`src/rtl/dispense_timer.sv`:
```
// rtl/dispense_timer.sv - per-ingredient dispense timer with prescaled countdown and pause
module dispense_timer #(
    parameter int CNT_W     = 8,
    parameter int PRE_W     = 16,
    parameter int PRESCALE  = 50000,
    parameter int DUR_AGUA  = 20,
    parameter int DUR_CAFE  = 10,
    parameter int DUR_MILK  = 8,
    parameter int DUR_CHOCO = 6,
    parameter int DUR_AZUC  = 4
) (
    input  logic             clk,
    input  logic             reset,
    input  logic             start_timer,
    input  logic [2:0]       ing_type,
    input  logic             pause,
    output logic             t_expired,
    output logic             busy,
    output logic [CNT_W-1:0] remaining,
    output logic [2:0]       cur_ing
);

    localparam logic [0:0] IDLE = 1'b0;
    localparam logic [0:0] RUN  = 1'b1;

    logic [0:0]       state_q, state_d;
    logic             start_q;
    logic [PRE_W-1:0] pre_q, pre_d;
    logic [CNT_W-1:0] rem_q, rem_d;
    logic [2:0]       cur_q, cur_d;
    logic             exp_q, exp_d;

    logic             start_acc;
    logic             tick;
    logic [CNT_W-1:0] dur;

    assign start_acc = start_timer & ~start_q;
    assign tick      = (state_q == RUN) && !pause && (pre_q == PRE_W'(PRESCALE - 1));

    always_comb begin
        dur = '0;
        case (ing_type)
            3'b000:  dur = CNT_W'(DUR_AGUA);
            3'b001:  dur = CNT_W'(DUR_CAFE);
            3'b010:  dur = CNT_W'(DUR_MILK);
            3'b011:  dur = CNT_W'(DUR_CHOCO);
            3'b100:  dur = CNT_W'(DUR_AZUC);
            default: dur = '0;
        endcase
    end

    // An accepted start always takes priority, which also covers restart and
    // a start landing on the final tick of the previous dispense.
    always_comb begin
        state_d = state_q;
        pre_d   = pre_q;
        rem_d   = rem_q;
        cur_d   = cur_q;
        exp_d   = 1'b0;
        if (start_acc) begin
            cur_d = ing_type;
            pre_d = '0;
            if (dur != '0) begin
                state_d = RUN;
                rem_d   = dur;
            end else begin
                state_d = IDLE;
                rem_d   = '0;
                exp_d   = 1'b1;
            end
        end else if ((state_q == RUN) && !pause) begin
            if (tick) begin
                pre_d = '0;
                if (rem_q <= CNT_W'(1)) begin
                    rem_d   = '0;
                    state_d = IDLE;
                    exp_d   = 1'b1;
                end else begin
                    rem_d = rem_q - CNT_W'(1);
                end
            end else begin
                pre_d = pre_q + PRE_W'(1);
            end
        end
    end

    always_ff @(posedge clk or negedge reset) begin
        if (!reset) begin
            state_q <= IDLE;
            start_q <= 1'b0;
            pre_q   <= '0;
            rem_q   <= '0;
            cur_q   <= '0;
            exp_q   <= 1'b0;
        end else begin
            state_q <= state_d;
            start_q <= start_timer;
            pre_q   <= pre_d;
            rem_q   <= rem_d;
            cur_q   <= cur_d;
            exp_q   <= exp_d;
        end
    end

    assign t_expired = exp_q;
    assign busy      = (state_q == RUN);
    assign remaining = rem_q;
    assign cur_ing   = cur_q;

endmodule

```
`config.mk`:
```
export PLATFORM = ihp-sg13g2
export DESIGN_NAME = dispense_timer
export DESIGN_NICKNAME = d
export VERILOG_FILES = /design/src/rtl/dispense_timer.sv
export SDC_FILE = /design/constraint.sdc
export NUM_CORES = 1
export LEC_CHECK = 0
export BUFFER_PORTS_ARGS = -buffer_cell sg13g2_buf_2
export CAP_MARGIN = 20
export CORE_MARGIN = 17
export CORE_UTILIZATION = 40
export DETAILED_ROUTE_END_ITERATION = 12
export GPL_TIMING_DRIVEN = 0
export HOLD_SLACK_MARGIN = 0.06
export PLACE_DENSITY = 0.68
export SLEW_MARGIN = 20
export SYNTH_ARGS = -nofsm -noshare
export SYNTH_HDL_FRONTEND = slang
export SYNTH_SLANG_ARGS = --single-unit
```
`constraint.sdc`:
```
create_clock -name clk -period 1.45 [get_ports clk]
set_clock_uncertainty 0.15 [all_clocks]
set_input_delay 0.435 -clock clk [delete_from_list [all_inputs] [get_ports clk]]
set_output_delay 0.435 -clock clk [all_outputs]
set_load 0.01 [all_outputs]
```
==> results of run 1 <==
-- sequential cells by signal (all words and copies together) (netlist names) --
name	flops
busy	1
cur_ing	3
pre_q	16
remaining	8
start_q	1
t_expired	1
-- routing by layer --
layer | global-route usage | share of wire | up-vias
Metal1 | - | - | 666
Metal2 | 0.144 | 0.55 | 587
Metal3 | 0.0840 | 0.43 | 22
Metal4 | 0 | 0.014 | 0
Metal5 | 0 | 0 | -
-- worst reg2reg max path: stages (launching register included) --
cell and delay, ps:
dfrbpq_2 210, or2_2 140, nor4_2 180, nand3_1 110, buf_4 100, buf_2 100
nor3_2 110, mux2_1 170
-- cells by family after synthesis --
family	share of synthesized area
multiplexers	0.0383
XOR/XNOR	0.0767
AO/OA/AOI/OAI	0.0626
AND/OR/NAND/NOR	0.275
flip-flops	0.518
buffers and inverters	0.0300
-- metrics by stage --
step                instance area [µm²]   util  setup slack, ps
detailed placement                 3060  0.462             -342
global route                       3280  0.495            -9.42
finish                             3280  0.495             53.6
CTS                                3240  0.489             30.8
floorplan                          2840      -             13.8
global placement                   3010  0.454             -155
-- report_power, final --
group | internal [W] | total (W) | switching [W]
sequential | 0.00119 | 0.00122 | 0.0000360
clock | 0.000230 | 0.000432 | 0.000201
combinational | 0.0000675 | 0.000155 | 0.0000871
-- cell usage after synthesis, types with 5 or more instances --
cell type	number
dfrbpq_1	30
nor2_1	19
nand2_1	12
xor2_1	11
o21ai_1	9
nand3_1	8
inv_1	6
mux2_1	6
nand4_1	6
nor3_1	6
and2_1	5
nor4_1	5
-- timing repair --
| action | 4_1_cts | 5_1_grt |
|---|---|---|
| gates resized for setup | 3 | 8 |
| setup buffers | 2 | 2 |
| hold buffers | 0 | 0 |
| pin swaps | 2 | 4 |
| setup endpoints to repair | 9 | 11 |
-- final cells by class --
class / count / area, µm²
clock buffer: 9 / 131
multi-input combinational: 121 / 1330
fill: 394 / 3350
sequential: 30 / 1480
timing repair buffer: 29 / 254
clock inverter: 2 / 10.9
buffer: 4 / 52.6
inverter: 6 / 32.7
-- final timing paths --
kind | slack (ps) | start | endpoint | cells past startpoint
setup reg to reg | 70 | pre_q[4] | remaining[3] | 7
max in group asynchronous | 330 | reset | pre_q[12] | 3
hold / removal | 150 | remaining[7] | remaining[7] | 2
hold reg to reg | 150 | remaining[7] | remaining[7] | 2
min in group asynchronous | 500 | reset | pre_q[4] | 2
setup / recovery | 50 | pause | remaining[3] | 8
==> results by stage, run 1 <==
Outcome:
- The flow ran to the end, and the final reports show no timing, DRC or antenna violations.

Hold path:
- The type of the most critical hold path is reg2reg.

Worst setup path:
- The worst setup path is captured at a flop.
- In this design, the largest share of critical-path delay is due to simple AND/OR/NAND/NOR gates.
- Traced cell by cell, the critical path runs through buf_2 -> nand2b_2 -> nor2_2 -> nand3_1 -> buf_4 -> buf_2 -> nor3_2 -> mux2_1.
- By startpoint and endpoint, the worst setup path is classified as in2reg.
- Among the stages of the critical path, the cell type that occurs most often is buf_2.
- Together, buffers and inverters on the worst path number 3.
- The required time of the critical path is 1410 ps.
- Along the worst path, the maximum fanout reaches 8.
- The slowest stage of the critical path belongs to the cell nand2b_2.
- The largest stage delay on the critical path is 180 ps.
- The startpoint kind of the worst setup timing path is a primary input.
- STA puts the critical path data arrival time at between 1000 and 1500 ps.

Yosys:
- The post-synthesis register bit count is 30.
- Each instance of the synthesized netlist takes up on average 17.6 µm².
- The most used flip-flop cell after synthesis is dfrbpq_1.
- Ranked by total cell area, the synthesized netlist is headed by dfrbpq_1 52%, xor2_1 5.6%, nor2_1 4.9%.
- Synthesis produced a netlist whose cell count is 161.
- The top cell type by total area after synthesis is dfrbpq_1.
- Of the post-synthesis cell area, the dominant cell type holds 0.518.
- Synthesis produced a netlist with a net count of 168.
- The netlist uses 31 different library cells.
- The cell area that synthesis handed to floorplanning was 2840 µm².
- The yosys synthesis warning count is 1.
- The share of the Yosys chip area taken by registers is 0.518.

Routing:
- The total wire length is 5140 µm.
- Dividing the detail-routed wire length by the instance count gives 25.6 µm.
- In the routed design, unresolved DRC markers number 0.
- The number of vias after detailed routing is around 1,300.
- The routed wire length on Metal4 is roughly 74 µm.
- For this block, the initial DRC count from the detailed router was 42.
- The remaining antenna violation count is 0.
- The detailed-route vias per instance is 6.34.
- In the final routing, the length of wire on Metal2 measures 2840 µm.
- The first detailed-routing pass took 4 iterations.
- Detailed routing placed a total of 2220 µm of wire on Metal3.

Timing:
- In the finished design, the share of the clock period the worst path needs comes to 0.963.
- The final number of setup-violating endpoints is 0.
- The max-fanout violation count came to 0.
- Adding up every negative setup slack in the final design gives 0 ps.
- Setup repair after global routing could not meet its margin everywhere.
- In this run the tightest slew margin relative to its limit is 0.863.
- The post-route minimum period is 1400 ps.
- The number of slew-limit violations in the final report was 0.
- The tightest hold path in the finished design has a slack of 150 ps.
- The final hold violation count is 0.
- The slew at the pin with the worst max-slew slack is about 340 ps.
- The upper clock frequency limit is 0.716 GHz.

Finish:
- Of the cells placed in the final design, the portion with a size suffix greater than 1 is 0.244.
- The most common library cell in the layout ignoring fill and taps is dfrbpq_1.
- The repair_antennas step left the layout with diodes totalling 0.
- The top cell types in the final layout, fill and taps aside, are 27 x dfrbpq_1, 20 x buf_2, 19 x nor2_1.
- At the end of the flow, the number of nets in the layout was 208.
- The growth of design area from synthesis to finish is 15.7%.
- After the flow finishes, the layout carries non-filler instances totaling between 200 and 250.

Placement:
- The number of buffers added on ports is 19.
- The number of placed instances, taps included is 187.
- The global placement routability congestion is 0.523.
- Detailed placement finished with a half-perimeter wire length of 3810 µm.

Clock tree:
- The number of clock buffers added by TritonCTS is 9.
- After clock tree synthesis, the clock-pin slew on the worst setup and hold paths is 40 ps.
- The TritonCTS sink count is 30.
- The clock latency on the worst-skew pair is 220 ps.
- In this run the deepest clock path goes through 2 buffers.
- TritonCTS built the clock tree.
- The number of H-tree levels is 3.
- CTS placed an instance of buf_4 at the clock tree root.

Die:
- The number of placed I/O pins is 20.
- The total die area is roughly 14,000 µm².
- In this run the standard cell core region covers 6630 µm².
- The flow inserted 0 tap cells.
- The initial standard-cell utilization of the core is 0.428.
- The cell row count is 21.
- In this run the horizontal extent of the chip is 118 µm.
- The die outline height is 118 µm.

Global routing:
- The initial antenna violation count is 0.
- The number of global-route vias before repair is 1,353.
- For this run, the total global-route usage over all layers was measured as 0.0551.
- The global-route congestion overflow total is 0.
- The first-pass GRT wire length is between 8000 and 9000 µm.
- Entering global routing, the biggest net connects 9 pins.

Flow run:
- The max capacitance violation total is 0.

Pwr:
- Summed over all cells, the static leakage comes to 222 nW.
- For this design the ratio of total power to cell area is 551 nW/µm².
- The largest voltage drop on the vdd net is 2.51 mV.
- The total chip power is 0.00181 W.
Power figures use the tool's default switching activity.
==> inputs of run 2 (changes only) <==
- BUFFER_PORTS_ARGS: -buffer_cell sg13g2_buf_2 -> unset
- DONT_BUFFER_PORTS: unset -> 1
- PLACE_DENSITY: 0.68 -> 0.62
- SKIP_LAST_GASP: unset -> 1
- clock period: 1.45 -> 1.4 ns (I/O delays scaled with it)
==> run 2 against run 1 <==
Net effect:
- utilization shrank 0.99 points
- clock power about the same
- first-iteration DRC count is 21% higher
- hold slack better by 3.3 ps
- die area stayed put
- final cell count decreased by 6.0%
- setup slack got worse by 34 ps
- highest routed layer unchanged
==> results by stage, run 2 (synthesized netlist as in run 1, its figures left out) <==
Outcome:
- Run status: finished clean (unchanged).

Timing:
- The slew at the pin with the worst max-slew slack was 331 ps (was 343 ps).
- The worst hold slack after final layout came to 153 ps (was 150 ps).
- The final hold violation count is 0 (unchanged).
- Unrepaired setup endpoints after global routing: yes (unchanged).
- The final cycle utilization of the critical path is 0.986.
- The number of slew-limit violations in the final report is 0 (unchanged).
- The headroom to the max-slew limit is 0.868 (was 0.863).
- The final number of setup-violating endpoints is 0 (unchanged).
- The upper clock frequency limit is roughly 0.72 GHz.
- The max-fanout violation count is 0 (unchanged).
- The post-route minimum period is 1380 ps.

Die:
- The number of placed I/O pins is 20 (unchanged).
- The initial standard-cell utilization of the core is 0.428 (unchanged).
- The number of well-tap cells placed came to 0 (unchanged).
- The cell row count is 21 (unchanged).
- The die outline height came to 118 µm (unchanged).
- The standard cell core area was 6630 µm² (unchanged).
- The total die area is 14,000 µm² (unchanged).
- The width of the chip is 118 µm (unchanged).

Finish:
- The flip-flop count of the largest register, all copies and words added is 16 (unchanged).
- The growth of design area from synthesis to finish is 13.4% (was 15.7%).
- The footprint of the flip-flops and latches is 1490 µm² (was 1480 µm²).
- Commonest cells after routing, fill and taps aside: 20 x dfrbpq_1, 19 x nor2_1, 14 x buf_1 (was 27 x dfrbpq_1, 20 x buf_2, 19 x nor2_1).
- The layout cell share with drive strength beyond 1 is 0.212 (was 0.244).
- The register bank with the most flops was pre_q (unchanged).
- The final core area utilization is 0.485 (was 0.495).
- The most common library cell in the layout ignoring fill and taps is dfrbpq_1 (unchanged).
- The final layout net count is 196 (was 208).
- The antenna cell count is 0 (unchanged).
- The layout filler cell count is 382 (was 394).
- The combined area of the multi-input logic cells is 1340 µm² (was 1330 µm²).

Routing:
- The number of vias after detailed routing is 1,222 (was 1,275).
- The first-pass iteration count of the detailed router is 4 (unchanged).
- The sum of routed wire segments on Metal2 was 2750 µm (was 2840 µm).
- The routed length on Metal3 came to 2170 µm (was 2220 µm).
- The routed wire length on Metal4 was 52 µm (was 74 µm).
- The remaining antenna violation count is 0 (unchanged).
- The mean routed wirelength per cell was 26.3 µm (was 25.6 µm).
- The number of design-rule violations left by the first detailed-router iteration is 51 (was 42).
- The total wire length is 4980 µm (was 5140 µm).
- The detailed-route vias per instance is 6.47 (was 6.34).
- The number of DRC violations after detailed routing came to 0 (unchanged).

Pwr:
- The cell area power density is 569 nW/µm² (was 551 nW/µm²).
- The total leakage power is 228 nW (was 222 nW).
- The largest voltage drop on the vdd net is 5.43 mV (was 2.51 mV).
- The total chip power came to 0.00183 W (was 0.00181 W).

Clock tree:
- The clock latency on the worst-skew pair is 210 ps (was 220 ps).
- The clock buffer count from CTS is 9 (unchanged).
- The number of H-tree levels is 3 (unchanged).
- The clock tree buffer depth is 2 (unchanged).
- The cell chosen for the clock root is buf_4 (unchanged).
- The TritonCTS sink count is 30 (unchanged).
- The clock input transition at the sequential cells of the worst setup and hold paths is 40 ps (about the same).
- The TritonCTS clock tree is built (unchanged).

Global routing:
- The global-route congestion overflow total is 0 (unchanged).
- The total routing usage reported by global routing is 0.0498 (was 0.0551).
- The initial antenna violation count is 0 (unchanged).
- The number of global-route vias before repair came to 1,192 (was 1,353).
- The first-pass GRT wire length is 7570 µm (was 8440 µm).
- The largest net degree at the start of global routing came to 31 (was 9).

Placement:
- The number of buffers added on ports is 0 (was 19).
- The half-perimeter wire length after placement is 3390 µm (was 3810 µm).
- The global placement routability congestion is 0.495 (was 0.523).

Flow run:
- The max capacitance violation total came to 0 (unchanged).

Hold path:
- The type of the most critical hold path is in2async (was reg2reg).

Worst setup path:
- The startpoint kind of the worst setup timing path is a flop (was primary input).
- The required time of the critical path is 1350 ps (was 1410 ps).
- The critical path class was reg2reg (was in2reg).
- The capturing element type of the critical path is a flop (unchanged).
- The peak fanout along the critical path is 4 (was 8).
- The data arrival time at the worst-slack endpoint is 1330 ps (was 1350 ps).
==> run 2: changes by cell type in the layout (fill, tap and decap cells not counted), moves of 4 or more <==
cell      change
buf_1         +4
buf_2        -19
dfrbpq_1      -7
dfrbpq_2      +7
==> run 2: what timing repair did <==
| action | 4_1_cts | 5_1_grt |
|---|---|---|
| resized for setup | 5 | 18 |
| endpoints found under the hold margin | 0 | 1 |
| endpoints found under the setup margin | 11 | 13 |
| setup buffers | 5 | 8 |
| hold buffers | 0 | 1 |
| pin swaps | 4 | 7 |
==> run 2: metal layers <==
layer	share of wire	track usage	vias to the layer above
Metal1	-	-	645
Metal4	0.010	0	0
Metal2	0.55	0.126	563
Metal3	0.44	0.0791	14
Metal5	0	0	-
==> run 2: stage by stage <==
stage | setup TNS, ps | cell area, µm² | setup WS, ps | instances
4_1_cts | 0 | 3070 | 12.9 | 180
5_1_grt | -395 | 3220 | -75.8 | 189
3_3_place_gp | -1200 | 2840 | -123 | 161
2_1_floorplan | 0 | 2840 | 0.232 | 161
6_report | 0 | 3220 | 19.3 | 189
3_5_place_dp | -2800 | 2860 | -304 | 164
==> run 2: power breakdown <==
group	internal, W	switching [W]	total, W
sequential	0.00123	0.0000458	0.00128
combinational	0.0000550	0.0000626	0.000118
clock	0.000238	0.000195	0.000433
==> run 2: critical path, stage by stage (launching register included) <==
cell and delay [ps]:
dfrbpq_2 210, nand4_1 200, nor2_2 130, buf_2 110, buf_8 70, nand4_1 130, mux2_1 160, a21o_1 110
==> run 2: final cells by class <==
cell class / count / share of cell area
Timing Repair Buffer: 17 / 0.0513
Buffer: 4 / 0.0163
Clock buffer: 9 / 0.0406
Inverter: 6 / 0.0101
Clock inverter: 2 / 0.00338
Multi-Input combinational cell: 121 / 0.416
Sequential cell: 30 / 0.462
==> run 2: worst paths after layout <==
kind / startpoint / endpoint / slack, ps / depth (start not counted)
setup / recovery: pre_q[0] / remaining[4] / 20 / 7
hold / removal: reset / start_q / 150 / 0
setup reg to reg: pre_q[0] / remaining[4] / 20 / 7
hold reg to reg: pre_q[3] / pre_q[3] / 180 / 2
max in group asynchronous: reset / pre_q[13] / 920 / 0
min in group clk: ing_type[1] / cur_ing[1] / 180 / 1
==> inputs of run 3 (changes only) <==
- GPL_TIMING_DRIVEN: 0 -> 1
==> run 3 against run 2 <==
Net effect:
- first-iteration DRC count increased by 2.0%
- design area decreased by 1.0%
- sequential power about the same
- die area unchanged
- via count increased by 0.49%
- critical endpoint is now remaining[6]
- largest cell class unchanged
==> results by stage, run 3 (synthesized netlist as in run 1, its figures left out) <==
Outcome:
- Run status: finished clean (unchanged).

Flow run:
- The max capacitance violation total is 0 (unchanged).

Placement:
- The half-perimeter wire length after placement is 3380 µm (was 3390 µm).
- The number of buffers added on ports is 0 (unchanged).
- The global placement routability congestion was 0.494 (was 0.495).

Timing:
- Unrepaired setup endpoints after global routing: yes (unchanged).
- The headroom to the max-slew limit is 0.916 (was 0.868).
- The max-fanout violation count is 0 (unchanged).
- The final cycle utilization of the critical path was 0.949 (was 0.986).
- The slew at the pin with the worst max-slew slack is 212 ps (was 331 ps).
- The number of slew-limit violations in the final report is 0 (unchanged).
- The post-route minimum period is 1330 ps (was 1380 ps).
- The upper clock frequency limit was 0.753 GHz (was 0.724 GHz).
- The final hold violation count is 0 (unchanged).
- The total negative setup slack is 0 ps (unchanged).
- The final number of setup-violating endpoints came to 0 (unchanged).
- The worst hold slack after final layout is 149 ps (was 153 ps).

Routing:
- The routed wire length on Metal4 is 91 µm (was 52 µm).
- The number of vias after detailed routing is 1,228 (was 1,222).
- The number of design-rule violations left by the first detailed-router iteration is 52 (was 51).
- The number of DRC violations after detailed routing is 0 (unchanged).
- The routed length on Metal3 was 2150 µm (was 2170 µm).
- The sum of routed wire segments on Metal2 is 2440 µm (was 2750 µm).
- The detailed-route vias per instance is 6.23 (was 6.47).
- The total wire length is 4680 µm (was 4980 µm).
- The first-pass iteration count of the detailed router is 4 (unchanged).
- The remaining antenna violation count was 0 (unchanged).
- The mean routed wirelength per cell is 23.8 µm (was 26.3 µm).

Worst setup path:
- The start point of the critical path is pre_q[12] (was pre_q[0]).
- The setup slack on the worst flop-to-flop path is 70 ps (was 20 ps).
- The origin of the critical flop-to-flop path is pre_q[12] (was pre_q[0]).
- The peak fanout along the critical path came to 7 (was 4).
- The startpoint kind of the worst setup timing path is a flop (unchanged).
- The cell at the slowest stage of the critical path was nor4_2 (was dfrbpq_2).
- The required time of the critical path is 1350 ps (about the same).
- The largest stage delay on the critical path is 190 ps (was 210 ps).
- The number of cells on the worst reg-to-reg path is 6 (was 7).
- The critical path class is reg2reg (unchanged).
- The capture point of the worst reg-to-reg path is remaining[6] (was remaining[4]).
- Worst-path cell chain: or2_2 -> nor4_2 -> nand3_1 -> buf_4 -> nor3_2 -> mux2_1 (was nand4_1 -> nor2_2 -> buf_2 -> buf_8 -> nand4_1 -> mux2_1 -> a21o_1).
- The capturing element type of the critical path is a flop (unchanged).
- The data arrival time at the worst-slack endpoint is 1280 ps (was 1330 ps).

Global routing:
- The initial antenna violation count came to 0 (unchanged).
- The global-route congestion overflow total is 0 (unchanged).
- The largest net degree at the start of global routing is 31 (unchanged).
- The total routing usage reported by global routing is 0.0507 (was 0.0498).
- The first-pass GRT wire length is 7640 µm (was 7570 µm).
- The number of global-route vias before repair is 1,295 (was 1,192).

Finish:
- The antenna cell count is 0 (unchanged).
- The layout filler cell count was 404 (was 382).
- The register bank with the most flops is pre_q (unchanged).
- The growth of design area from synthesis to finish is 12.2% (was 13.4%).
- Commonest cells after routing, fill and taps aside: 30 x dfrbpq_1, 25 x buf_1, 19 x nor2_1 (was 20 x dfrbpq_1, 19 x nor2_1, 14 x buf_1).
- The layout cell share with drive strength beyond 1 is 0.117 (was 0.212).
- The most common library cell in the layout ignoring fill and taps is dfrbpq_1 (unchanged).
- The final layout net count is 204 (was 196).
- The flip-flop count of the largest register, all copies and words added was 16 (unchanged).
- The final core area utilization is 0.481 (was 0.485).

Die:
- The number of well-tap cells placed is 0 (unchanged).
- The die outline height was 118 µm (unchanged).
- The cell row count is 21 (unchanged).
- The standard cell core area is 6630 µm² (unchanged).
- The total die area is 14,000 µm² (unchanged).
- The number of placed I/O pins is 20 (unchanged).
- The initial standard-cell utilization of the core came to 0.428 (unchanged).
- The width of the chip is 118 µm (unchanged).

Pwr:
- The largest voltage drop on the vdd net is 3.83 mV (was 5.43 mV).
- The cell area power density is 574 nW/µm² (was 569 nW/µm²).
- The total leakage power is 225 nW (was 228 nW).

Clock tree:
- The TritonCTS clock tree is built (unchanged).
- The cell chosen for the clock root is buf_4 (unchanged).
- The clock latency on the worst-skew pair was 220 ps (was 210 ps).
- The clock input transition at the sequential cells of the worst setup and hold paths is 40 ps (about the same).
- The clock buffer count from CTS is 9 (unchanged).
- The clock tree buffer depth is 2 (unchanged).
- The TritonCTS sink count is 30 (unchanged).
- The number of H-tree levels was 3 (unchanged).

Hold path:
- The type of the most critical hold path is in2async (unchanged).
run 3: cell count changes in the layout (fill, tap and decap cells not counted), sizes merged:
cell / delta
buf: +8
run 3: worst max path at each step:
| stage | endpoint | cells past startpoint |
|---|---|---|
| after floorplan | remaining[0] | 7 |
| after global placement | remaining[6] | 6 |
| after detailed placement | remaining[6] | 6 |
| after CTS | remaining[6] | 6 |
| after global routing | remaining[6] | 6 |
| final | remaining[6] | 6 |
run 3: power breakdown:
group	total [W]	switching (W)	internal [W]
sequential	0.00126	0.0000366	0.00123
clock	0.000441	0.000202	0.000239
combinational	0.000125	0.0000680	0.0000570
run 3: routing by layer:
metal	track usage	share of wire	vias up
Metal5	0	0	-
Metal4	0	0.019	0
Metal3	0.0840	0.46	16
Metal2	0.124	0.52	558
Metal1	-	-	654
run 3: worst max-delay path: cells and delay by family (launching register included):
family / cells / cell delay (ps)
buffers and inverters: 1 / 130
multiplexers: 1 / 180
AND/OR/NAND/NOR: 4 / 570
flip-flops: 1 / 180
run 3: repair_timing:
| action | CTS | global route |
|---|---|---|
| setup buffers | 0 | 1 |
| gates resized for setup | 0 | 2 |
| setup endpoints to repair | 0 | 16 |
| hold buffers | 0 | 1 |
| hold endpoints to repair | 0 | 1 |
run 3: layout make-up:
type,count,area (µm²),area share
flip-flops and latches,30,1470,0.461
clock inverters,2,10.9,0.00342
inverters,6,32.7,0.0103
repair buffers,29,236,0.0740
clock buffers,9,131,0.0410
multi-input cells,121,1310,0.410
run 3: stage by stage:
step	std cells	cell area [µm²]	total power (W)	setup WS (ps)
2_1_floorplan	161	2840	0.00136	0.232
3_3_place_gp	184	2990	0.00140	6.27
3_5_place_dp	184	2990	0.00140	0.475
4_1_cts	195	3130	0.00185	1.23
5_1_grt	197	3190	0.00191	-16.1
6_report	197	3190	0.00183	72.0
